$ cat src/rtl/ysyx_22040237_regfile_sb_pkg.sv
// ---------------------------------------------------------------------------
// ysyx_22040237_regfile_sb_pkg
// Shared sizing constants and types for the register file / scoreboard slice.
//   DEF_REG_WIDTH : register data width (taken from `ysyx_22040237_REG_WIDTH,
//                   64 unless the build overrides the macro)
//   IDX_W         : architectural register index width
//   DEF_NREG      : number of architectural registers (x0 hardwired to zero)
//   DEF_CNT_W     : width of each per-register pending-write counter
// Optional feature elsewhere in the slice: YSYX_22040237_REGFILE_BYPASS_EN.
// ---------------------------------------------------------------------------
`ifndef ysyx_22040237_REG_WIDTH
`define ysyx_22040237_REG_WIDTH 64
`endif

package ysyx_22040237_regfile_sb_pkg;

    localparam int DEF_REG_WIDTH = `ysyx_22040237_REG_WIDTH;
    localparam int IDX_W         = 5;
    localparam int DEF_NREG      = 32;
    localparam int DEF_CNT_W     = 2;

    typedef logic [IDX_W-1:0] reg_idx_t;

endpackage

$ cat src/rtl/ysyx_22040237_sb_cnt.sv
// ---------------------------------------------------------------------------
// ysyx_22040237_sb_cnt
// Pending-write counter for one architectural register.
// Ports:
//   clk, rst  : clock, synchronous active-high reset
//   flush_i   : clear the count, ignoring inc/dec this cycle
//   inc_i     : an instruction writing this register is issuing
//   dec_i     : writeback to this register is retiring
//   cnt_o     : current outstanding-write count (registered)
//   err_o     : pulse, writeback arrived while no write was outstanding
// The count never wraps: the issuer stalls at all-ones, and a retire at zero
// holds the count at zero and raises err_o instead.
// ---------------------------------------------------------------------------
module ysyx_22040237_sb_cnt
    import ysyx_22040237_regfile_sb_pkg::*;
#(
    parameter int CNT_W = DEF_CNT_W
) (
    input  logic             clk,
    input  logic             rst,
    input  logic             flush_i,
    input  logic             inc_i,
    input  logic             dec_i,
    output logic [CNT_W-1:0] cnt_o,
    output logic             err_o
);

    logic [CNT_W-1:0] cnt_q;
    logic [CNT_W-1:0] cnt_d;

    // Next-count selection: flush first, then the inc/dec combinations.
    always_comb begin
        cnt_d = cnt_q;
        if (flush_i) begin
            cnt_d = '0;
        end else begin
            case ({inc_i, dec_i})
                2'b10: begin
                    if (cnt_q != {CNT_W{1'b1}}) begin
                        cnt_d = cnt_q + {{(CNT_W-1){1'b0}}, 1'b1};
                    end else begin
                        cnt_d = cnt_q;
                    end
                end
                2'b01: begin
                    if (cnt_q != '0) begin
                        cnt_d = cnt_q - {{(CNT_W-1){1'b0}}, 1'b1};
                    end else begin
                        cnt_d = cnt_q;
                    end
                end
                default: cnt_d = cnt_q;
            endcase
        end
    end

    // Underflow detection; a flushed cycle discards the retire entirely.
    always_comb begin
        err_o = 1'b0;
        if (!flush_i && dec_i && (cnt_q == '0)) begin
            err_o = 1'b1;
        end else begin
            err_o = 1'b0;
        end
    end

    // Count register.
    always_ff @(posedge clk) begin
        if (rst) begin
            cnt_q <= '0;
        end else begin
            cnt_q <= cnt_d;
        end
    end

    assign cnt_o = cnt_q;

endmodule

$ cat src/rtl/ysyx_22040237_regfile_sb.sv
// ---------------------------------------------------------------------------
// ysyx_22040237_regfile_sb
// Integer register file with a write-pending scoreboard.
// Ports:
//   clk, rst                      : clock, synchronous active-high reset
//   rd_wr_en_i/rd_idx_i/rd_data_i : writeback write port (x0 writes dropped)
//   rs1_idx_i/rs2_idx_i           : decode read indices
//   rs1_data_o/rs2_data_o         : combinational read data (x0 reads 0)
//   rs1_busy_o/rs2_busy_o         : read register has an outstanding write
//   issue_en_i/issue_rd_idx_i     : issuing instruction and its destination
//   issue_stall_o                 : destination counter saturated, hold issue
//   flush_i                       : drop all pending-write tracking
//   busy_vec_o                    : per-register busy bits
//   sb_err_o                      : sticky, writeback with nothing pending
// Macro YSYX_22040237_REGFILE_BYPASS_EN: forward same-cycle writeback data
// to the read ports and report busy from the post-retire count.
// ---------------------------------------------------------------------------
module ysyx_22040237_regfile_sb
    import ysyx_22040237_regfile_sb_pkg::*;
#(
    parameter int REG_WIDTH = DEF_REG_WIDTH,
    parameter int NREG      = DEF_NREG,
    parameter int CNT_W     = DEF_CNT_W
) (
    input  logic                 clk,
    input  logic                 rst,
    input  logic                 rd_wr_en_i,
    input  logic [4:0]           rd_idx_i,
    input  logic [REG_WIDTH-1:0] rd_data_i,
    input  logic [4:0]           rs1_idx_i,
    input  logic [4:0]           rs2_idx_i,
    output logic [REG_WIDTH-1:0] rs1_data_o,
    output logic [REG_WIDTH-1:0] rs2_data_o,
    output logic                 rs1_busy_o,
    output logic                 rs2_busy_o,
    input  logic                 issue_en_i,
    input  logic [4:0]           issue_rd_idx_i,
    output logic                 issue_stall_o,
    input  logic                 flush_i,
    output logic [NREG-1:0]      busy_vec_o,
    output logic                 sb_err_o
);

    logic [REG_WIDTH-1:0] regs_q [NREG];
    logic [CNT_W-1:0]     cnt_s  [NREG];
    logic [NREG-1:0]      inc_vec_s;
    logic [NREG-1:0]      dec_vec_s;
    logic [NREG-1:0]      err_vec_s;
    logic [NREG-1:0]      busy_s;
    logic [CNT_W-1:0]     issue_cnt_s;
    logic                 sb_err_q;
    logic                 sb_err_d;
`ifdef YSYX_22040237_REGFILE_BYPASS_EN
    logic [NREG-1:0]      busy_post_s;
`endif

    // A retire to the issuing register frees a slot, so saturation only
    // stalls when no same-cycle writeback targets that register.
    always_comb begin
        issue_cnt_s   = cnt_s[issue_rd_idx_i];
        issue_stall_o = 1'b0;
        if (issue_en_i && (issue_rd_idx_i != 5'd0) &&
            (issue_cnt_s == {CNT_W{1'b1}}) &&
            !(rd_wr_en_i && (rd_idx_i == issue_rd_idx_i))) begin
            issue_stall_o = 1'b1;
        end else begin
            issue_stall_o = 1'b0;
        end
    end

    // Per-register increment/decrement strobes and busy bits; x0 never tracks.
    always_comb begin
        inc_vec_s = '0;
        dec_vec_s = '0;
        busy_s    = '0;
        for (int i = 1; i < NREG; i++) begin
            inc_vec_s[i] = issue_en_i && (issue_rd_idx_i == 5'(i)) && !issue_stall_o;
            dec_vec_s[i] = rd_wr_en_i && (rd_idx_i == 5'(i));
            busy_s[i]    = (cnt_s[i] != '0);
        end
    end

    assign cnt_s[0]     = '0;
    assign err_vec_s[0] = 1'b0;

    for (genvar g = 1; g < NREG; g++) begin : g_cnt
        ysyx_22040237_sb_cnt #(
            .CNT_W (CNT_W)
        ) u_cnt (
            .clk     (clk),
            .rst     (rst),
            .flush_i (flush_i),
            .inc_i   (inc_vec_s[g]),
            .dec_i   (dec_vec_s[g]),
            .cnt_o   (cnt_s[g]),
            .err_o   (err_vec_s[g])
        );
    end

`ifdef YSYX_22040237_REGFILE_BYPASS_EN
    // Busy as seen after this cycle's retire: inc+dec leaves the count alone,
    // a lone retire drops it by one.
    always_comb begin
        busy_post_s = '0;
        for (int i = 1; i < NREG; i++) begin
            if (inc_vec_s[i]) begin
                busy_post_s[i] = (cnt_s[i] != '0);
            end else begin
                busy_post_s[i] = (cnt_s[i] > {{(CNT_W-1){1'b0}}, 1'b1});
            end
        end
    end
`endif

    // Read ports, with optional same-cycle writeback forwarding.
    always_comb begin
        rs1_data_o = (rs1_idx_i == 5'd0) ? '0 : regs_q[rs1_idx_i];
        rs2_data_o = (rs2_idx_i == 5'd0) ? '0 : regs_q[rs2_idx_i];
        rs1_busy_o = busy_s[rs1_idx_i];
        rs2_busy_o = busy_s[rs2_idx_i];
`ifdef YSYX_22040237_REGFILE_BYPASS_EN
        if (rd_wr_en_i && (rd_idx_i != 5'd0) && (rd_idx_i == rs1_idx_i)) begin
            rs1_data_o = rd_data_i;
            rs1_busy_o = busy_post_s[rs1_idx_i];
        end else begin
            rs1_busy_o = busy_s[rs1_idx_i];
        end
        if (rd_wr_en_i && (rd_idx_i != 5'd0) && (rd_idx_i == rs2_idx_i)) begin
            rs2_data_o = rd_data_i;
            rs2_busy_o = busy_post_s[rs2_idx_i];
        end else begin
            rs2_busy_o = busy_s[rs2_idx_i];
        end
`endif
    end

    assign busy_vec_o = busy_s;

    // Register array; x0 is never written so it stays at its reset value.
    always_ff @(posedge clk) begin
        if (rst) begin
            for (int i = 0; i < NREG; i++) begin
                regs_q[i] <= '0;
            end
        end else if (rd_wr_en_i && (rd_idx_i != 5'd0)) begin
            regs_q[rd_idx_i] <= rd_data_i;
        end
    end

    // Sticky error: any counter underflow latches until reset.
    always_comb begin
        sb_err_d = sb_err_q;
        if (|err_vec_s) begin
            sb_err_d = 1'b1;
        end else begin
            sb_err_d = sb_err_q;
        end
    end

    // Error flag register.
    always_ff @(posedge clk) begin
        if (rst) begin
            sb_err_q <= 1'b0;
        end else begin
            sb_err_q <= sb_err_d;
        end
    end

    assign sb_err_o = sb_err_q;

endmodule
$ cat config.mk
export PLATFORM = asap7
export DESIGN_NAME = ysyx_22040237_regfile_sb
export DESIGN_NICKNAME = d
export VERILOG_FILES = /design/src/rtl/ysyx_22040237_regfile_sb_pkg.sv /design/src/rtl/ysyx_22040237_sb_cnt.sv /design/src/rtl/ysyx_22040237_regfile_sb.sv
export SDC_FILE = /design/constraint.sdc
export NUM_CORES = 2
export LEC_CHECK = 0
export ABC_AREA = 1
export BUFFER_PORTS_ARGS = -buffer_cell BUFx2_ASAP7_75t_R
export CAP_MARGIN = 0
export CORE_ASPECT_RATIO = 1.5
export CORE_MARGIN = 1.5
export CORE_UTILIZATION = 50
export CORNER = WC
export DETAILED_ROUTE_END_ITERATION = 16
export GPL_ROUTABILITY_DRIVEN = 0
export PLACE_DENSITY = 0.78
export SETUP_SLACK_MARGIN = 15.0
export SLEW_MARGIN = 20
export SYNTH_ARGS = -nofsm -noshare
export SYNTH_HDL_FRONTEND = slang
export SYNTH_SLANG_ARGS = --single-unit
$ cat constraint.sdc
# times in ps, capacitances in fF
create_clock -name clk -period 650 [get_ports clk]
set_clock_uncertainty 20 [all_clocks]
set_input_delay 65 -clock clk [delete_from_list [all_inputs] [get_ports clk]]
set_output_delay 65 -clock clk [all_outputs]
set_load 1 [all_outputs]
# --- Word level (Yosys, flattened, before mapping) ---
# Memory sizes are Yosys's and may differ from the RTL's.
# Cells that the tools add are included.
classes:
  addsub: 62
  n_mul: 0
  div_mod_pow: 0
  n_lt_le_gt_ge: 3
  eq_ne: 219
  n_shift: 0
  mux: 142
  n_bitwise: 1
  reduce_logical: 294
op_table:
  columns: ["cell", "count"]
  rows:
  - ["2-to-1 mux 64 bit", 3]
  - ["== test 5 bit (second input constant)", 32]
  - ["logical AND 1 bit", 160]
  - ["2-to-1 mux 2 bit", 64]
  - ["one-hot mux 2 bit (2 select lines)", 31]
  - ["nonzero test 2 bit", 62]
  - ["!= test 2 x 1 -> 1 bit (second input constant)", 60]
  - ["AND reduction 3 bit", 31]
  - ["== test 5 x 4 -> 1 bit (second input constant)", 16]
  - ["!= test 2 bit (second input constant)", 33]
  - ["== test 2 bit (second input constant)", 32]
  - ["OR reduction 64 bit", 1]
  - ["adder 2 x 1 -> 2 bit (second input constant)", 31]
  - ["== test 2 x 1 -> 1 bit (second input constant)", 31]
  - ["logical NOT 2 bit", 31]
  - ["subtractor 2 x 1 -> 2 bit (second input constant)", 31]
  - ["== test 5 x 3 -> 1 bit (second input constant)", 8]
  - ["2-to-1 mux 1 bit", 40]
  - ["OR reduction 31 bit", 1]
  - ["== test 5 x 2 -> 1 bit (second input constant)", 4]
  - ["less-than comparator 5 x 6 -> 1 bit (second input constant)", 2]
  - ["binary-select mux 1 bit (select 5 bit)", 2]
  - ["binary-select mux 2 bit (select 5 bit)", 1]
  - ["== test 5 x 1 -> 1 bit (second input constant)", 2]
  - ["other kinds (8)", 12]
word_totals:
  ff_bits: 63
  latchBits: 0
  ramBits: 2048
  romBits: 0
  output_inout_bits: 164
  elab_cells: 754
  n_memories: 1
mem_list:
  columns: ["memory", "depth", "width", "read_ports", "rd_ports_with_merged_regs", "wr", "line_no", "source"]
  rows:
  - ["regs_q", 32, 64, 2, 0, 32, "ysyx_22040237_regfile_sb.sv:44", "logic [REG_WIDTH-1:0] regs_q [NREG];"]

# --- Logic depth before layout (Yosys ltp) ---
depth:
  word_depth: 13
  mapped_depth: 16

# --- Hierarchy ---
# From an unflattened synthesis, not the netlist that was laid out.
unflattened:
  hier_cells: 14035
  area_unflattened_um2: 1757.940
modules_own_cells:
  columns: ["module", "instances", "cells_each", "area_per_inst_um2"]
  rows:
  - ["ysyx_22040237_regfile_sb", 1, 13446, 1682.911]
  - ["ysyx_22040237_sb_cnt", 31, 19, 2.420]

# --- Worst setup path before layout ---
# No wires, ideal clock.
synth_path:
  kind: "input port to output port"
  from: "in rs1_idx_i[0]"
  to: "out rs1_data_o[20]"
  t_arrival_ps: 472.9
  path_slack_ps: 92.1
  stages: 10
  path_cell_list: "BUFx2 -> INVx2 -> NOR2x1 -> BUFx2 -> BUFx2 -> BUFx2 -> NAND2x1 -> OA211x2 -> AO221x1 -> AOI22x1"
synth_via:
  elab_chain_cells: 2
  word_cells_on_any_way: 3
  classes_between: "mux: 1; reduce/logical: 1; memory: 1"
synth_rtl:
  columns: ["element", "line_no", "source"]
  rows:
  - ["start: declaration", "ysyx_22040237_regfile_sb.sv:30", "input logic [4:0] rs1_idx_i,"]
  - ["memory (32 x 64 bit) or logical NOT 5 bit (tied branches)", null, null]
  - ["2-to-1 mux 64 bit (*)", "ysyx_22040237_regfile_sb.sv:117", "rs1_data_o = (rs1_idx_i == 5'd0) ? '0 : regs_q[rs1_idx_i];"]
  - ["end: declaration", "ysyx_22040237_regfile_sb.sv:32", "output logic [REG_WIDTH-1:0] rs1_data_o,"]
# Every way passes the cells marked *; elsewhere a longest branch is shown, timed or not.

# --- Worst setup path after layout ---
layout_path:
  from: "in rs1_idx_i[0]"
  to: "out rs1_data_o[35]"
# Same word-level chain as after synthesis.

==> results.md <==
* Layout cell share with drive strength beyond 1 at 0.271
* Fin. max-slew vios at 0
* Worst R2R Path Depth at 16
* Post-synthesis sequential area ratio at 0.339
* Net switching power at 1.71 mW
* Synth Warn # at 1
* Largest family of logic cells by synthesized area: compound AO/OA/AOI/OAI gates
* DP HPWL at 35200 µm
* Final Cycle Share at 1.05
* Placed Instances at 13.2k
* Worst hold path depth at 3
* Post-layout util at 0.484
* Type of origin of the critical path: input port
* Hold slack at 25.3 ps
* Port bufs at 251
* Synthesized cell area at 1760 µm²
* Htree depth at 3
* # DRC at 0
* CTS tree: done
* Slew headroom at 0.0892
* Num rows at 268
* Maximum clock rate at 1.47 GHz
* Clock buffer count from CTS at 103
* Clock Path Buffers at 3
* Critical Path RT at 565 ps
* Design Area, Final at 1690 µm²
* Final Setup Violations at 9
* M4 routed WL at 13000 µm
* All-Layer GR Usage at 0.173
* Drt pass-1 iters at 6
* Fin. Hold Viols at 0
* Via density at 10.7
* Seq cells post-synth at 2047
* Xor/xnor share of the synthesized area at 0.000912
* Fillcell total at 16.5k
* DRT antenna net count at 0
* Layout area overhead at -3.71%
* Clock network fraction of total power at 0.392
* CP Capture Type: primary output
* M2 Wirelength at 13800 µm
* Net Sw Frac at 0.259
* Worst path arrival time at 595 ps
* Post-DR wirelength/cell at 4.39 µm
* Commonest non-fill, non-tap cells in the layout: 2140 x INVx1, 2047 x DFFHQNx1, 1985 x AO32x1
* Critical path fanouts, max at 44
* M3 Routed Length at 28800 µm
* Routed Wire Length at 60000 µm
* Dpl ws at 0.262 ps
* Commonest non-fill, non-tap cell in the layout: INVx1
* MaxCap Viol Count at 0
* Fin worst setup slack at -30.1 ps
* Worst setup path class: in2out
* Leak pwr at 20100 nW
* Die area at 3890 µm²
* Clk slew on worst S/H paths at 23 ps
* Power Internal at 4.85 mW
* Worst Hold Endpoint: regs_q[19][32]
* Worst Hold Class: in2reg
* Starting DRT DRC Count at 5739
* Core area at 3500 µm²
* Simple-gate share of the synthesized area at 0.0497
* Compound-gate portion of the synthesized area at 0.405
* Placed Area at 1610 µm²
* Syn Inst Count at 15.2k
* RR Startpoint: g_cnt[19].u_cnt.cnt_o[1]
* Global-route wire length before repair at 81100 µm
* Pwr dens at 3890 nW/µm²
* Root Buffer: BUFx16f
* Flop pwr share at 0.454
* Fin cells at 13.7k
* FF-to-FF setup slack at 42 ps
* PnR Total Power at 6.58 mW
* # IOs at 253
* Adder-cell share of the synthesized area at 0
* RSZ-0062 raised after global routing: yes
* Vias in the first global route at 122k
* Worst-Skew Late Latency at 159 ps
* Antenna cells at 0
* Violated checks: setup timing
* CTS sink count at 2047
* Syn_area_per_cell at 0.116 µm²
* Remaining Overflow, GRT at 0
* Peak supply drop at 3.34 mV
* Nets@finish at 13.0k
* Die H at 75.6 µm
* Tmin final at 680 ps
* Worst-Margin Slew at 291 ps
* Worst hold start: rd_data_i[32]
* Vias at 147k
* Die width at 51.4 µm
* Total negative slack at -98.2 ps
* Largest net degree at the start of global routing at 113
* Reg2reg end: g_cnt[9].u_cnt.cnt_o[0]
* Status: finished, violations left
* Initial core utilization at 0.502
* Synth unique cells at 44
* Logic pwr share at 0.154
* Mapped Nets at 15.3k
-- layout make-up --
cell class,instances,area (µm²),share of cell area
multi-input combinational,7354,803,0.474
sequential,2047,597,0.353
timing repair buffer,1229,118,0.0696
inverter,2170,95.9,0.0566
clock buffer,157,54.1,0.0319
tap,671,19.6,0.0116
clock inverter,36,5.83,0.00344
tie,1,0.0437,0.0000258
-- critical path: stages --
cell and delay, ps:
BUFx8 33, BUFx12f 46, BUFx4 104, NOR2x1 25
AO21x1 36, AO221x1 42, OA211x2 56, NOR2x1 20
AOI21x1 36, BUFx3 50
-- worst max-delay path by stage --
stage | startpoint | end | slack (ps) | cells after the start
CTS | regs_q[10][54] | rs2_data_o[54] | -10 | 7
finish | rs1_idx_i[0] | rs1_data_o[35] | -30 | 10
global placement | rs1_idx_i[0] | rs1_data_o[43] | 2 | 10
detailed placement | rs1_idx_i[0] | rs1_data_o[42] | 0.3 | 10
floorplan | rs1_idx_i[0] | rs1_data_o[20] | 92 | 10
global route | rs1_idx_i[0] | rs1_data_o[35] | -8 | 10
-- power groups by stage --
stage / clock [mW] / sequential, mW / combinational (mW)
3_3_place_gp: 0 / 3.09 / 0.946
6_report: 2.58 / 2.99 / 1.02
3_5_place_dp: 0 / 3.09 / 0.949
2_1_floorplan: 0 / 3.09 / 0.733
5_1_grt: 2.63 / 2.99 / 1.02
4_1_cts: 2.55 / 2.99 / 0.973
-- Yosys cell counts (all sizes together) --
cell type | number | area share
BUF | 3600 | 0.15
INV | 2170 | 0.054
DFFHQN | 2047 | 0.34
AO32 | 1985 | 0.13
AO21 | 1457 | 0.072
OA21 | 1447 | 0.084
AO221 | 591 | 0.049
OA211 | 407 | 0.027
NAND2 | 320 | 0.016
NOR2 | 308 | 0.016
OAI21 | 204 | 0.014
AOI221 | 116 | 0.013
AND2 | 112 | 0.0059
OR3 | 92 | 0.0046
AOI21 | 89 | 0.0059
AND3 | 62 | 0.0031
OAI22 | 60 | 0.0050
AND4 | 29 | 0.0017
AOI22 | 21 | 0.0017
NAND3 | 17 | 0.0016
OA22 | 8 | 0.00066
XOR2 | 8 | 0.00073
OR2 | 7 | 0.00035
AOI211 | 6 | 0.00060
AO22 | 4 | 0.00030
XNOR2 | 2 | 0.00018
OR4 | 1 | 0.000058
OR5 | 1 | 0.000066
TIELO | 1 | 0.000025
-- what timing repair did --
item                                   in CTS  in global routing
setup endpoints to repair                  59                 95
hold buffers                              172                  0
endpoints found under the hold margin    2024                  0
setup buffers                              72                 20
gates cloned                                0                  2
resized for setup                          82                 68
pin swaps                                  27                  9
-- sequential cells by signal, indices dropped and copies added, names as in the netlist --
signal	flops
regs_q	1984
sb_err_o	1
g_cnt.u_cnt.cnt_o	62
-- cells by family (layout without fill, tap and decap cells) --
family,Yosys count,after routing
xor+xnor,10,10
simple gates,949,949
other cells,1,1
buf+inv,5770,3592
compound gates,6395,6395
flops,2047,2047
-- routing by layer --
metal / part of all wire / GRT usage / vias to the layer above
M1: - / - / 47800
M2: 0.23 / 0.339 / 76300
M3: 0.48 / 0.363 / 19400
M4: 0.22 / 0.0732 / 3048
M5: 0.068 / 0.0684 / 160
M6: 0.0029 / 0.00111 / 27
M7: 0.0018 / 0.00251 / -
No activity file was read; power rests on OpenSTA's default activity.
